**config.mk**
```make
export PLATFORM = ihp-sg13g2
export DESIGN_NAME = pipe_shifter
export DESIGN_NICKNAME = d
export VERILOG_FILES = /design/src/rtl/shifter_pkg.sv /design/src/rtl/shift_stage.sv /design/src/rtl/pipe_shifter.sv
export SDC_FILE = /design/constraint.sdc
export NUM_CORES = 1
export LEC_CHECK = 0
export BUFFER_PORTS_ARGS = -buffer_cell sg13g2_buf_2
export CAP_MARGIN = 20
export CORE_UTILIZATION = 25
export CTS_CLUSTER_DIAMETER = 40
export DETAILED_ROUTE_END_ITERATION = 8
export PLACE_DENSITY_LB_ADDON = 0.3
export SYNTH_ARGS = -nofsm -noshare
export SYNTH_HDL_FRONTEND = slang
export SYNTH_SLANG_ARGS = --single-unit
export TNS_END_PERCENT = 10
```
**constraint.sdc**
```tcl
create_clock -name clk_i -period 6.51 [get_ports clk_i]
set_input_delay 0.9765 -clock clk_i [delete_from_list [all_inputs] [get_ports clk_i]]
set_output_delay 0.9765 -clock clk_i [all_outputs]
set_load 0.01 [all_outputs]
```
**src/rtl/shifter_pkg.sv**
```systemverilog
// Shared types and helpers for the pipelined shifter used in the square-root datapath.
package shifter_pkg;

  typedef enum logic [1:0] {
    MODE_LSL = 2'b00,
    MODE_LSR = 2'b01,
    MODE_ASR = 2'b10,
    MODE_RSV = 2'b11
  } shift_mode_e;

  function automatic int shw_f(input int width);
    return $clog2(width);
  endfunction

endpackage

```
**src/rtl/shift_stage.sv**
```systemverilog
// One log2 stage of the shifter: shift by 2^STAGE when the matching amount bit is set, then register.
// Optional sticky tracking is built only when PIPE_SHIFTER_STICKY_EN is defined.
module shift_stage
  import shifter_pkg::*;
#(
  parameter  int WIDTH = 17,
  parameter  int STAGE = 0,
  localparam int SHW   = shw_f(WIDTH),
  localparam int S     = 1 << STAGE
) (
  input  logic             clk_i,
  input  logic             rst_i,
  input  logic             en_i,
`ifdef PIPE_SHIFTER_STICKY_EN
  input  logic             sticky_i,
  output logic             sticky_o,
`endif
  input  logic             valid_i,
  input  logic [WIDTH-1:0] data_i,
  input  logic [SHW-1:0]   amt_i,
  input  shift_mode_e      mode_i,
  input  logic             sign_i,
  output logic             valid_o,
  output logic [WIDTH-1:0] data_o,
  output logic [SHW-1:0]   amt_o,
  output shift_mode_e      mode_o,
  output logic             sign_o
);

  logic             w_take;
  logic             w_right;
  logic             w_fill;
  logic [WIDTH-1:0] w_shifted;

  logic             r_valid;
  logic [WIDTH-1:0] r_data;
  logic [SHW-1:0]   r_amt;
  shift_mode_e      r_mode;
  logic             r_sign;

  // Reserved mode falls through to a left shift; ASR fill comes from the sign captured at input.
  always_comb begin
    w_take    = amt_i[STAGE];
    w_right   = (mode_i == MODE_LSR) || (mode_i == MODE_ASR);
    w_fill    = (mode_i == MODE_ASR) && sign_i;
    w_shifted = data_i;
    if (w_take) begin
      if (w_right) w_shifted = {{S{w_fill}}, data_i[WIDTH-1:S]};
      else         w_shifted = {data_i[WIDTH-1-S:0], {S{1'b0}}};
    end
  end

  always_ff @(posedge clk_i or posedge rst_i) begin
    if (rst_i) begin
      r_valid <= 1'b0;
      r_data  <= '0;
      r_amt   <= '0;
      r_mode  <= MODE_LSL;
      r_sign  <= 1'b0;
    end else if (en_i) begin
      r_valid <= valid_i;
      r_data  <= w_shifted;
      r_amt   <= amt_i;
      r_mode  <= mode_i;
      r_sign  <= sign_i;
    end
  end

`ifdef PIPE_SHIFTER_STICKY_EN
  logic w_lost;
  logic r_sticky;

  // Bits falling off the end this stage are folded into the running sticky flag.
  always_comb begin
    w_lost = 1'b0;
    if (w_take) begin
      if (w_right) w_lost = |data_i[S-1:0];
      else         w_lost = |data_i[WIDTH-1:WIDTH-S];
    end
  end

  always_ff @(posedge clk_i or posedge rst_i) begin
    if (rst_i)     r_sticky <= 1'b0;
    else if (en_i) r_sticky <= sticky_i | w_lost;
  end

  assign sticky_o = r_sticky;
`endif

  assign valid_o = r_valid;
  assign data_o  = r_data;
  assign amt_o   = r_amt;
  assign mode_o  = r_mode;
  assign sign_o  = r_sign;

endmodule

```
**src/rtl/pipe_shifter.sv**
```systemverilog
// Pipelined run-time shifter (LSL/LSR/ASR) with a global-stall valid/ready handshake.
// Define PIPE_SHIFTER_STICKY_EN to build the shifted-out sticky flag; otherwise sticky_o is 0.
module pipe_shifter
  import shifter_pkg::*;
#(
  parameter  int WIDTH = 17,
  localparam int SHW   = shw_f(WIDTH)
) (
  input  logic             clk_i,
  input  logic             rst_i,
  input  logic             in_valid_i,
  output logic             in_ready_o,
  input  logic [WIDTH-1:0] in_data_i,
  input  logic [SHW-1:0]   in_amt_i,
  input  logic [1:0]       in_mode_i,
  output logic             out_valid_o,
  input  logic             out_ready_i,
  output logic [WIDTH-1:0] out_data_o,
  output logic             sticky_o
);

  logic             w_advance;
  logic             w_valid  [0:SHW];
  logic [WIDTH-1:0] w_data   [0:SHW];
  logic [SHW-1:0]   w_amt    [0:SHW];
  shift_mode_e      w_mode   [0:SHW];
  logic             w_sign   [0:SHW];

  // The whole pipe moves together: it only stalls when a finished result is not taken.
  assign w_advance = ~out_valid_o | out_ready_i;
  assign in_ready_o = w_advance;

  assign w_valid[0] = in_valid_i;
  assign w_data[0]  = in_data_i;
  assign w_amt[0]   = in_amt_i;
  assign w_mode[0]  = shift_mode_e'(in_mode_i);
  assign w_sign[0]  = in_data_i[WIDTH-1];

`ifdef PIPE_SHIFTER_STICKY_EN
  logic w_sticky [0:SHW];
  assign w_sticky[0] = 1'b0;
  assign sticky_o    = w_sticky[SHW];
`else
  assign sticky_o = 1'b0;
`endif

  for (genvar k = 0; k < SHW; k++) begin : g_stage
    shift_stage #(
      .WIDTH (WIDTH),
      .STAGE (k)
    ) u_stage (
      .clk_i    (clk_i),
      .rst_i    (rst_i),
      .en_i     (w_advance),
`ifdef PIPE_SHIFTER_STICKY_EN
      .sticky_i (w_sticky[k]),
      .sticky_o (w_sticky[k+1]),
`endif
      .valid_i  (w_valid[k]),
      .data_i   (w_data[k]),
      .amt_i    (w_amt[k]),
      .mode_i   (w_mode[k]),
      .sign_i   (w_sign[k]),
      .valid_o  (w_valid[k+1]),
      .data_o   (w_data[k+1]),
      .amt_o    (w_amt[k+1]),
      .mode_o   (w_mode[k+1]),
      .sign_o   (w_sign[k+1])
    );
  end

  assign out_valid_o = w_valid[SHW];
  assign out_data_o  = w_data[SHW];

endmodule

```
==> results of run 1 <==
worst min-delay path by stage:
stage | slack (ns) | to | from
6_report | 0.28 | g_stage[3].u_stage.amt_o[4]$_DFFE_PP0P_ | g_stage[2].u_stage.amt_o[4]$_DFFE_PP0P_
5_1_grt | 0.30 | g_stage[3].u_stage.amt_o[4]$_DFFE_PP0P_ | g_stage[2].u_stage.amt_o[4]$_DFFE_PP0P_
4_1_cts | 0.28 | g_stage[3].u_stage.amt_o[4]$_DFFE_PP0P_ | g_stage[2].u_stage.amt_o[4]$_DFFE_PP0P_
3_5_place_dp | 0.28 | g_stage[4].u_stage.valid_o$_DFFE_PP0P_ | g_stage[3].u_stage.valid_o$_DFFE_PP0P_
3_3_place_gp | 0.27 | g_stage[1].u_stage.amt_o[2]$_DFFE_PP0P_ | g_stage[0].u_stage.amt_o[2]$_DFFE_PP0P_
2_1_floorplan | 0.26 | g_stage[1].u_stage.amt_o[2]$_DFFE_PP0P_ | g_stage[0].u_stage.amt_o[2]$_DFFE_PP0P_
Yosys cell counts:
cell / n
sg13g2_nor2b_1: 7
sg13g2_a21oi_2: 1
sg13g2_o21ai_1: 81
sg13g2_inv_4: 1
sg13g2_nand2_2: 2
sg13g2_buf_2: 15
sg13g2_mux2_1: 93
sg13g2_tielo: 1
sg13g2_nor2_1: 2
sg13g2_a22oi_1: 30
sg13g2_a21o_1: 3
sg13g2_inv_1: 83
sg13g2_dfrbpq_1: 112
sg13g2_xnor2_1: 5
sg13g2_buf_8: 4
sg13g2_mux2_2: 6
sg13g2_buf_4: 8
sg13g2_xor2_1: 3
sg13g2_nor3_1: 1
sg13g2_nand2_1: 48
sg13g2_nand2b_1: 40
sg13g2_buf_1: 11
sg13g2_a21oi_1: 4
sg13g2_and2_1: 16
sg13g2_nand3b_1: 2
sg13g2_and4_1: 1
sg13g2_a221oi_1: 16
per-stage QoR:
| step | setup slack (ns) | instance area (um^2) | hold WS, ns |
|---|---|---|---|
| after floorplan | 3.404 | 10690 | 0.2623 |
| after global placement | 3.924 | 11140 | 0.2738 |
| after detailed placement | 3.860 | 11140 | 0.2769 |
| after CTS | 3.856 | 11890 | 0.2791 |
| after global routing | 3.802 | 11890 | 0.2969 |
| final | 3.918 | 11890 | 0.2807 |
flip-flops by register name (all words and copies together) (netlist names):
signal / cells
g_stage.u_stage.amt_o: 10
g_stage.u_stage.valid_o: 5
g_stage.u_stage.data_o: 85
g_stage.u_stage.sign_o: 4
g_stage.u_stage.mode_o: 8
layer usage:
metal   vias to the layer above  global-route usage [%]  share of wire [%]
Metal5                        -                       0                  0
Metal4                        0                       0               0.95
Metal3                       50                   7.737                 51
Metal2                     1837                   8.727                 48
Metal1                     2284                       -                  -
power groups by stage:
| stage | clock (mW) | sequential [mW] | combinational [mW] |
|---|---|---|---|
| 2_1_floorplan | 0 | 1.44 | 0.652 |
| 3_3_place_gp | 0 | 1.48 | 0.802 |
| 3_5_place_dp | 0 | 1.48 | 0.802 |
| 4_1_cts | 0.567 | 1.48 | 0.804 |
| 5_1_grt | 0.587 | 1.50 | 0.886 |
| 6_report | 0.558 | 1.47 | 0.794 |
area by class of cell:
| cell class | instances | share of cell area, % |
|---|---|---|
| timing repair buffer | 109 | 7.354 |
| inverter | 84 | 3.891 |
| sequential | 112 | 46.14 |
| clock buffer | 17 | 6.301 |
| multi-input combinational | 361 | 36.25 |
| tie | 1 | 0.06103 |
kinds of logic after synthesis:
group | synth area share (%)
and+or+nand+nor | 9.400
muxes | 16.90
AOI/OAI and AO/OA | 12.92
DFF | 51.31
xor gates and xnor gates | 1.086
buffers and inverters | 8.314
other | 0.06787
tightest hold or removal path, stage by stage (launching register included):
cell and delay, ns:
sg13g2_dfrbpq_1 0.18, sg13g2_nand2_1 0.04, sg13g2_o21ai_1 0.04
==> results.sh, run 1 <==
export IMPL_comb_power_share_pct=28.1
export IMPL_yosys_warnings=1
export IMPL_fmaxAchievable_mhz=385.7
export IMPL_design_final_nets=714
export IMPL_final_layout_size_suffix_gt1_share_pct=10.67
export IMPL_clkSinkCount=112
export IMPL_gp_congestion=0.4948
export IMPL_drt_antenna_violating_nets=0
export IMPL_grtUsageTotal_pct=4.107
export IMPL_post_route_insts_no_fill=684
export IMPL_drc=0
export IMPL_core_region_area_mm2=0.04213
export IMPL_crit_path_capture_type="output pin"
export IMPL_worstSetupStartpoint="out_ready_i"
export IMPL_synthesis_instances=596
export IMPL_critical_path_class="in -> out"
export IMPL_detailroute_wirelength_metal3_um=9032
export IMPL_cp_cell_sequence="buf_2, nor2b_1, inv_4, buf_2"
export IMPL_numPlacedInstances=667
export IMPL_grt_ovfl_total=0
export IMPL_cts_made_buffers=17
export IMPL_power_share_switching_pct=25.30
export IMPL_cpLargestDelayFamily="simple AND/OR/NAND/NOR gates"
export IMPL_tritoncts="done"
export IMPL_drv_fanout=1
export IMPL_relSlewSlack_pct=81.31
export IMPL_synth_area_leader_cell="sg13g2_dfrbpq_1"
export IMPL_finalHoldViolCount=0
export IMPL_io_pin_count=48
export IMPL_buffer_type_at_the_clock_tree_root="sg13g2_buf_8"
export IMPL_holdBufCountCts=0
export IMPL_cts_path_max_buffers=2
export IMPL_num_fill_cells=2836
export IMPL_startpoint_type="primary input"
export IMPL_startpoint_of_the_most_critical_register_to_register_path="g_stage[4].u_stage.valid_o$_DFFE_PP0P_"
export IMPL_antennaDiodeCount=0
export IMPL_power_switching_mw=0.7139
export IMPL_syn_cell_area_mm2=0.01069
export IMPL_multi_input_area_mm2=0.004311
export IMPL_reg2reg_depth=7
export IMPL_synthesis_area_per_instance_um2=17.94
export IMPL_floorplan_die_area_mm2=0.05848
export IMPL_starting_drc_count_in_detailed_routing=122
export IMPL_dp_hpwl_um=14170
export IMPL_layout_cells_most_common="sg13g2_dfrbpq_1"
export IMPL_time_the_worst_path_needs_with_i_o_delays_and_setup_ns=2.592
export IMPL_violations="fanout limit"
export IMPL_htree_num_levels=4
export IMPL_worst_path_largest_cell_delay_ns=0.36
export IMPL_count_of_unique_library_cells_instantiated_by_yosys=27
export IMPL_grt_pass1_vias=4536
export IMPL_ctsResizeCount=0
export IMPL_cp_data_arrival_time_ns=1.62
export IMPL_timing_setup_tns_ns=0
export IMPL_cts_repair_timing_setup_buffer_count=0
export IMPL_max_cap_violations=0
export IMPL_finalPower_mw=2.821
export IMPL_fin_util_pct=28.23
export IMPL_cts_reportedPaths_clkPinSlew_ns=0.03
export IMPL_worst_r2r_endpoint="g_stage[0].u_stage.data_o[3]$_DFFE_PP0P_"
export IMPL_synth_fp_nets=624
export IMPL_tapcell_inserted=0
export IMPL_final_max_slew_violation_count=0
export IMPL_status="finished, violations left"
export IMPL_cpMostUsedCell="sg13g2_buf_2"
export IMPL_clk_latency_ns=0.30
export IMPL_power_share_sequential_pct=52.1
export IMPL_first_pass_grt_wire_length_um=27730
export IMPL_p_leak_nw=1950
export IMPL_drt_pass1_iterations=6
export IMPL_start_util_pct=25.38
export IMPL_crit_buf_inv=3
export IMPL_layout_common_cells="sg13g2_dfrbpq_1 (112), sg13g2_mux2_1 (93), sg13g2_inv_1 (83)"
export IMPL_max_slew_worst_pin_slew_ns=0.4687
export IMPL_area_growth_syn_to_layout_pct=11.20
export IMPL_reg2reg_slack_ns=4.92
export IMPL_number_of_antenna_violations_at_the_first_check_in_global_routing=0
export IMPL_ff_latch_area_mm2=0.005487
export IMPL_path_depth=4
export IMPL_cp_required_ns=5.53
export IMPL_dr_wl_metal4_um=168
export IMPL_share_of_synthesized_area_occupied_by_flip_flops_and_latches_pct=51.31
export IMPL_worstHoldPathType="reg -> reg"
export IMPL_p_int_mw=2.106
export IMPL_grt_max_degree=17
export IMPL_drt_metal2_wl_um=8472
export IMPL_avgRoutedWirePerCell_um=25.84
export IMPL_avgViaCountPerCell=6.098
export IMPL_dr_total_vias=4171
export IMPL_power_clock_fraction_pct=19.8
export IMPL_critical_path_slowest_cell="sg13g2_nor2b_1"
export IMPL_timing_final_crit_share_pct=39.82
export IMPL_rows=54
export IMPL_p_per_area_mw_per_mm2=237.3
export IMPL_skew_ns=0.009878
export IMPL_io_buffer_count=46
export IMPL_ys_seq_elements=112
export IMPL_ir_worst_vdd_mv=4.593
export IMPL_worstSetupEndpoint="in_ready_o"
export IMPL_postRouteWirelength_um=17670
export IMPL_synth_top_area_share_pct=51.31
export IMPL_worst_hold_path_num_cells=2
export IMPL_setup_violations_final=0
export IMPL_rsz0062_at_grt="false"
export IMPL_critPathMaxFanout=8
export IMPL_die_width_um=241.8
export IMPL_synth_area_top_cells="sg13g2_dfrbpq_1 (51%), sg13g2_mux2_1 (16%), sg13g2_o21ai_1 (6.9%)"
export IMPL_floorplan_die_height_um=241.8
(Power assumes the default switching activity.)
==> run 2: changes to the inputs <==
==> constraint.sdc (replaced) <==
create_clock -name clk_i -period 2.71 [get_ports clk_i]
set_input_delay 0.4065 -clock clk_i [delete_from_list [all_inputs] [get_ports clk_i]]
set_output_delay 0.4065 -clock clk_i [all_outputs]
set_load 0.01 [all_outputs]
==> results.sh, run 2 (synthesis results as in run 1) <==
export IMPL_die_width_um=241.8
export IMPL_time_the_worst_path_needs_with_i_o_delays_and_setup_ns=1.562
export IMPL_first_pass_grt_wire_length_um=28670
export IMPL_cts_repair_timing_setup_buffer_count=0
export IMPL_core_region_area_mm2=0.04213
export IMPL_design_final_nets=714
export IMPL_num_fill_cells=2857
export IMPL_tritoncts="done"
export IMPL_io_buffer_count=46
export IMPL_clkSinkCount=112
export IMPL_largest_register_ff_count=85
export IMPL_grt_ovfl_total=0
export IMPL_rows=54
export IMPL_drc=0
export IMPL_worst_hold_path_num_cells=3
export IMPL_buffer_type_at_the_clock_tree_root="sg13g2_buf_8"
export IMPL_cts_made_buffers=17
export IMPL_ctsResizeCount=0
export IMPL_floorplan_die_height_um=241.8
export IMPL_critical_path_class="reg -> reg"
export IMPL_final_max_slew_violation_count=0
export IMPL_drv_fanout=1
export IMPL_critPathMaxFanout=8
export IMPL_timing_setup_tns_ns=0
export IMPL_ff_latch_area_mm2=0.005487
export IMPL_drt_antenna_violating_nets=0
export IMPL_gp_congestion=0.4960
export IMPL_status="finished, violations left"
export IMPL_area_growth_syn_to_layout_pct=11.23
export IMPL_crit_path_capture_type="flip-flop"
export IMPL_final_layout_size_suffix_gt1_share_pct=10.96
export IMPL_grt_max_degree=17
export IMPL_dr_total_vias=4214
export IMPL_grtUsageTotal_pct=4.214
export IMPL_fmaxAchievable_mhz=640.2
export IMPL_cp_required_ns=2.88
export IMPL_io_pin_count=48
export IMPL_layout_cells_most_common="sg13g2_dfrbpq_1"
export IMPL_cp_data_arrival_time_ns=1.73
export IMPL_antennaDiodeCount=0
export IMPL_layout_common_cells="sg13g2_dfrbpq_1 (112), sg13g2_mux2_1 (93), sg13g2_inv_1 (83)"
export IMPL_ir_worst_vdd_mv=6.799
export IMPL_drt_metal2_wl_um=8495
export IMPL_starting_drc_count_in_detailed_routing=113
export IMPL_holdBufCountCts=0
export IMPL_skew_ns=0.003884
export IMPL_multi_input_area_mm2=0.004311
export IMPL_cts_reportedPaths_clkPinSlew_ns=0.03
export IMPL_clk_latency_ns=0.30
export IMPL_grt_pass1_vias=4716
export IMPL_rsz0062_at_grt="false"
export IMPL_finalHoldViolCount=0
export IMPL_max_cap_violations=0
export IMPL_htree_num_levels=4
export IMPL_violations="fanout limit"
export IMPL_final_area_mm2=0.01190
export IMPL_dpl_cell_area_mm2=0.01115
export IMPL_p_per_area_mw_per_mm2=570.2
export IMPL_avgRoutedWirePerCell_um=26.08
export IMPL_number_of_antenna_violations_at_the_first_check_in_global_routing=0
export IMPL_start_util_pct=25.38
export IMPL_startpoint_type="flip-flop"
export IMPL_cts_path_max_buffers=2
export IMPL_avgViaCountPerCell=6.161
export IMPL_p_leak_nw=1947
export IMPL_postRouteWirelength_um=17840
export IMPL_floorplan_die_area_mm2=0.05848
export IMPL_worstHoldPathType="in -> reg"
export IMPL_tapcell_inserted=0
export IMPL_dr_wl_metal4_um=186
export IMPL_setup_violations_final=0
export IMPL_detailroute_wirelength_metal3_um=9153
export IMPL_drt_pass1_iterations=4
export IMPL_relSlewSlack_pct=85.41
export IMPL_reg2reg_depth=7
export IMPL_timing_final_crit_share_pct=57.63
export IMPL_max_slew_worst_pin_slew_ns=0.3659
export IMPL_dp_hpwl_um=14320
==> run 2: changes by cell type in the layout (fill, tap and decap cells not counted) <==
| cell | delta |
|---|---|
| sg13g2_buf_2 | +2 |
| sg13g2_buf_1 | -2 |
==> run 2: final cells by class <==
class	count	area share, %
Sequential cell	112	46.13
Inverter	84	3.890
Tie cell	1	0.06101
Clock buffer	17	6.300
Timing Repair Buffer	109	7.383
Multi-Input combinational cell	361	36.24
==> run 2: critical path: stages, from the launching register on <==
cell             delay, ns
sg13g2_dfrbpq_1       0.18
sg13g2_nor2b_1        0.29
sg13g2_buf_1          0.26
sg13g2_buf_1          0.21
sg13g2_buf_1          0.19
sg13g2_buf_1          0.18
sg13g2_nand2_1        0.08
sg13g2_o21ai_1        0.04
==> run 2: report_power, final <==
part / switching, mW / internal [mW]
registers: 0.316 / 3.22
logic: 0.955 / 0.959
clock network: 0.451 / 0.883
==> run 2: stage by stage <==
step	cells	util (%)	setup WS [ns]	power, mW	hold WS (ns)
final	684	28.23	1.148	6.783	0.2736
after global routing	684	28.23	0.9803	7.176	0.2488
after CTS	684	28.23	1.122	6.856	0.2562
after detailed placement	667	26.46	0.8732	5.502	0.2718
after global placement	667	26.46	0.9175	5.486	0.2694
after floorplan	596	-	0.1737	5.032	0.2623
==> run 2: final timing paths <==
path,from,to,slack (ns)
worst max-delay path,g_stage[4].u_stage.valid_o$_DFFE_PP0P_,g_stage[3].u_stage.data_o[3]$_DFFE_PP0P_,1.15
worst min-delay path,in_amt_i[1],g_stage[0].u_stage.amt_o[1]$_DFFE_PP0P_,0.27
worst max register to register,g_stage[4].u_stage.valid_o$_DFFE_PP0P_,g_stage[3].u_stage.data_o[3]$_DFFE_PP0P_,1.15
worst min register to register,g_stage[3].u_stage.valid_o$_DFFE_PP0P_,g_stage[4].u_stage.valid_o$_DFFE_PP0P_,0.28
max in group asynchronous,rst_i,g_stage[0].u_stage.data_o[7]$_DFFE_PP0P_,1.59
min in group asynchronous,rst_i,g_stage[2].u_stage.data_o[16]$_DFFE_PP0P_,0.58
==> run 2: per-layer routing <==
layer / GRT usage [%] / share of wire [%] / vias up
Metal5: 0 / 0 / -
Metal3: 7.808 / 51 / 44
Metal4: 0 / 1.0 / 0
Metal2: 9.123 / 48 / 1889
Metal1: - / - / 2281
==> run 3: changes to the inputs <==
==> constraint.sdc (replaced) <==
create_clock -name clk_i -period 1.45 [get_ports clk_i]
set_input_delay 0.2175 -clock clk_i [delete_from_list [all_inputs] [get_ports clk_i]]
set_output_delay 0.2175 -clock clk_i [all_outputs]
set_load 0.01 [all_outputs]
==> results.sh, run 3 (synthesis results as in run 1) <==
export IMPL_status="finished, violations left"
export IMPL_violations="fanout limit"
export IMPL_tritoncts="done"
export IMPL_crit_path_capture_type="output pin"
export IMPL_cts_repair_timing_setup_buffer_count=0
export IMPL_io_buffer_count=46
export IMPL_cts_made_buffers=17
export IMPL_critPathMaxFanout=7
export IMPL_worstHoldPathType="in -> reg"
export IMPL_drv_fanout=1
export IMPL_time_the_worst_path_needs_with_i_o_delays_and_setup_ns=1.298
export IMPL_relSlewSlack_pct=87.23
export IMPL_rows=54
export IMPL_postRouteWirelength_um=17840
export IMPL_dr_wl_metal4_um=189
export IMPL_final_area_mm2=0.01205
export IMPL_critical_path_slowest_cell="sg13g2_nor2b_1"
export IMPL_clk_latency_ns=0.30
export IMPL_final_max_slew_violation_count=0
export IMPL_io_pin_count=48
export IMPL_gp_congestion=0.4948
export IMPL_avgRoutedWirePerCell_um=25.56
export IMPL_drc=0
export IMPL_number_of_antenna_violations_at_the_first_check_in_global_routing=0
export IMPL_skew_ns=0.004843
export IMPL_timing_setup_tns_ns=0
export IMPL_fmaxAchievable_mhz=770.2
export IMPL_grt_pass1_vias=4680
export IMPL_layout_common_cells="sg13g2_dfrbpq_1 (112), sg13g2_mux2_1 (93), sg13g2_inv_1 (82)"
export IMPL_timing_final_crit_share_pct=89.55
export IMPL_buffer_type_at_the_clock_tree_root="sg13g2_buf_8"
export IMPL_holdBufCountCts=0
export IMPL_starting_drc_count_in_detailed_routing=163
export IMPL_crit_buf_inv=3
export IMPL_fin_util_pct=28.61
export IMPL_setup_violations_final=0
export IMPL_first_pass_grt_wire_length_um=28580
export IMPL_dpl_cell_area_mm2=0.01130
export IMPL_cp_cell_sequence="nor2b_1, inv_4, buf_1, buf_2"
export IMPL_tapcell_inserted=0
export IMPL_ctsResizeCount=0
export IMPL_finalHoldWorstSlack_ns=0.08467
export IMPL_clkSinkCount=112
export IMPL_area_growth_syn_to_layout_pct=12.71
export IMPL_die_width_um=241.8
export IMPL_floorplan_die_height_um=241.8
export IMPL_grt_max_degree=17
export IMPL_core_region_area_mm2=0.04213
export IMPL_drt_metal2_wl_um=8782
export IMPL_drt_pass1_iterations=4
export IMPL_cts_reportedPaths_clkPinSlew_ns=0.03
export IMPL_cts_path_max_buffers=2
export IMPL_cp_required_ns=1.23
export IMPL_detailroute_wirelength_metal3_um=8869
export IMPL_max_cap_violations=0
export IMPL_grt_ovfl_total=0
export IMPL_max_slew_worst_pin_slew_ns=0.3201
export IMPL_cp_data_arrival_time_ns=1.08
export IMPL_critical_path_class="reg -> out"
export IMPL_layout_cells_most_common="sg13g2_dfrbpq_1"
export IMPL_design_final_nets=728
export IMPL_final_layout_size_suffix_gt1_share_pct=12.75
export IMPL_ir_worst_vdd_mv=12.62
export IMPL_antennaDiodeCount=0
export IMPL_numPlacedInstances=681
export IMPL_largest_register_ff_count=85
export IMPL_post_route_insts_no_fill=698
export IMPL_floorplan_die_area_mm2=0.05848
export IMPL_dp_hpwl_um=14600
export IMPL_cpLargestDelayFamily="buffers and inverters"
export IMPL_p_leak_nw=1937
export IMPL_p_per_area_mw_per_mm2=1055
export IMPL_rsz0062_at_grt="false"
export IMPL_htree_num_levels=4
export IMPL_worst_path_largest_cell_delay_ns=0.20
export IMPL_drt_antenna_violating_nets=0
export IMPL_finalHoldViolCount=0
export IMPL_grtUsageTotal_pct=4.219
export IMPL_avgViaCountPerCell=6.036
export IMPL_start_util_pct=25.38
export IMPL_dr_total_vias=4213
export IMPL_startpoint_type="flip-flop"
==> run 3: changes by cell type in the layout (fill, tap and decap cells not counted) <==
cell / change
sg13g2_buf_1: +1
sg13g2_buf_2: +9
sg13g2_buf_4: +3
sg13g2_buf_8: +1
sg13g2_inv_1: -1
sg13g2_inv_2: +1
==> run 3: path summary, 6_finish.rpt <==
path	startpoint	end	slack, ns	depth (start not counted)
hold / removal	in_amt_i[1]	g_stage[0].u_stage.amt_o[1]$_DFFE_PP0P_	0.08	3
min in group asynchronous	rst_i	g_stage[0].u_stage.mode_o[1]$_DFFE_PP0P_	0.30	3
setup / recovery	g_stage[4].u_stage.valid_o$_DFFE_PP0P_	in_ready_o	0.15	4
setup reg to reg	g_stage[1].u_stage.mode_o[1]$_DFFE_PP0P_	g_stage[2].u_stage.data_o[11]$_DFFE_PP0P_	0.28	4
max in group asynchronous	rst_i	g_stage[1].u_stage.data_o[8]$_DFFE_PP0P_	0.79	4
hold reg to reg	g_stage[3].u_stage.valid_o$_DFFE_PP0P_	g_stage[4].u_stage.valid_o$_DFFE_PP0P_	0.28	1
==> run 3: per-stage QoR <==
step           setup WS [ns]  power [mW]
2_1_floorplan        0.04343       9.387
3_3_place_gp          0.2112       10.34
3_5_place_dp          0.2098       10.35
4_1_cts              0.09297       12.87
5_1_grt              0.04209       13.47
6_report              0.1516       12.72
==> run 3: cell type report <==
cell class	count	area, um^2
Clock buffer	17	749.3
Fill cell	2847	30080
Inverter	84	464.5
Multi-Input combinational cell	361	4311
Sequential cell	112	5487
Timing Repair Buffer	123	1034
Tie cell	1	7.258
==> run 3: power by group <==
group	internal (mW)	switching, mW
Sequential	6.01	0.583
Clock	1.65	0.828
Combinational	1.86	1.78
==> run 3: worst min-delay path, stage by stage <==
cell and delay [ns]:
sg13g2_buf_2 0.06, sg13g2_nand2_1 0.03, sg13g2_o21ai_1 0.04
==> run 3: metal layers <==
layer | global-route usage [%] | vias up | share of wire, %
Metal1 | - | 2310 | -
Metal3 | 7.468 | 41 | 50
Metal5 | 0 | - | 0
Metal4 | 0 | 0 | 1.1
Metal2 | 9.579 | 1862 | 49
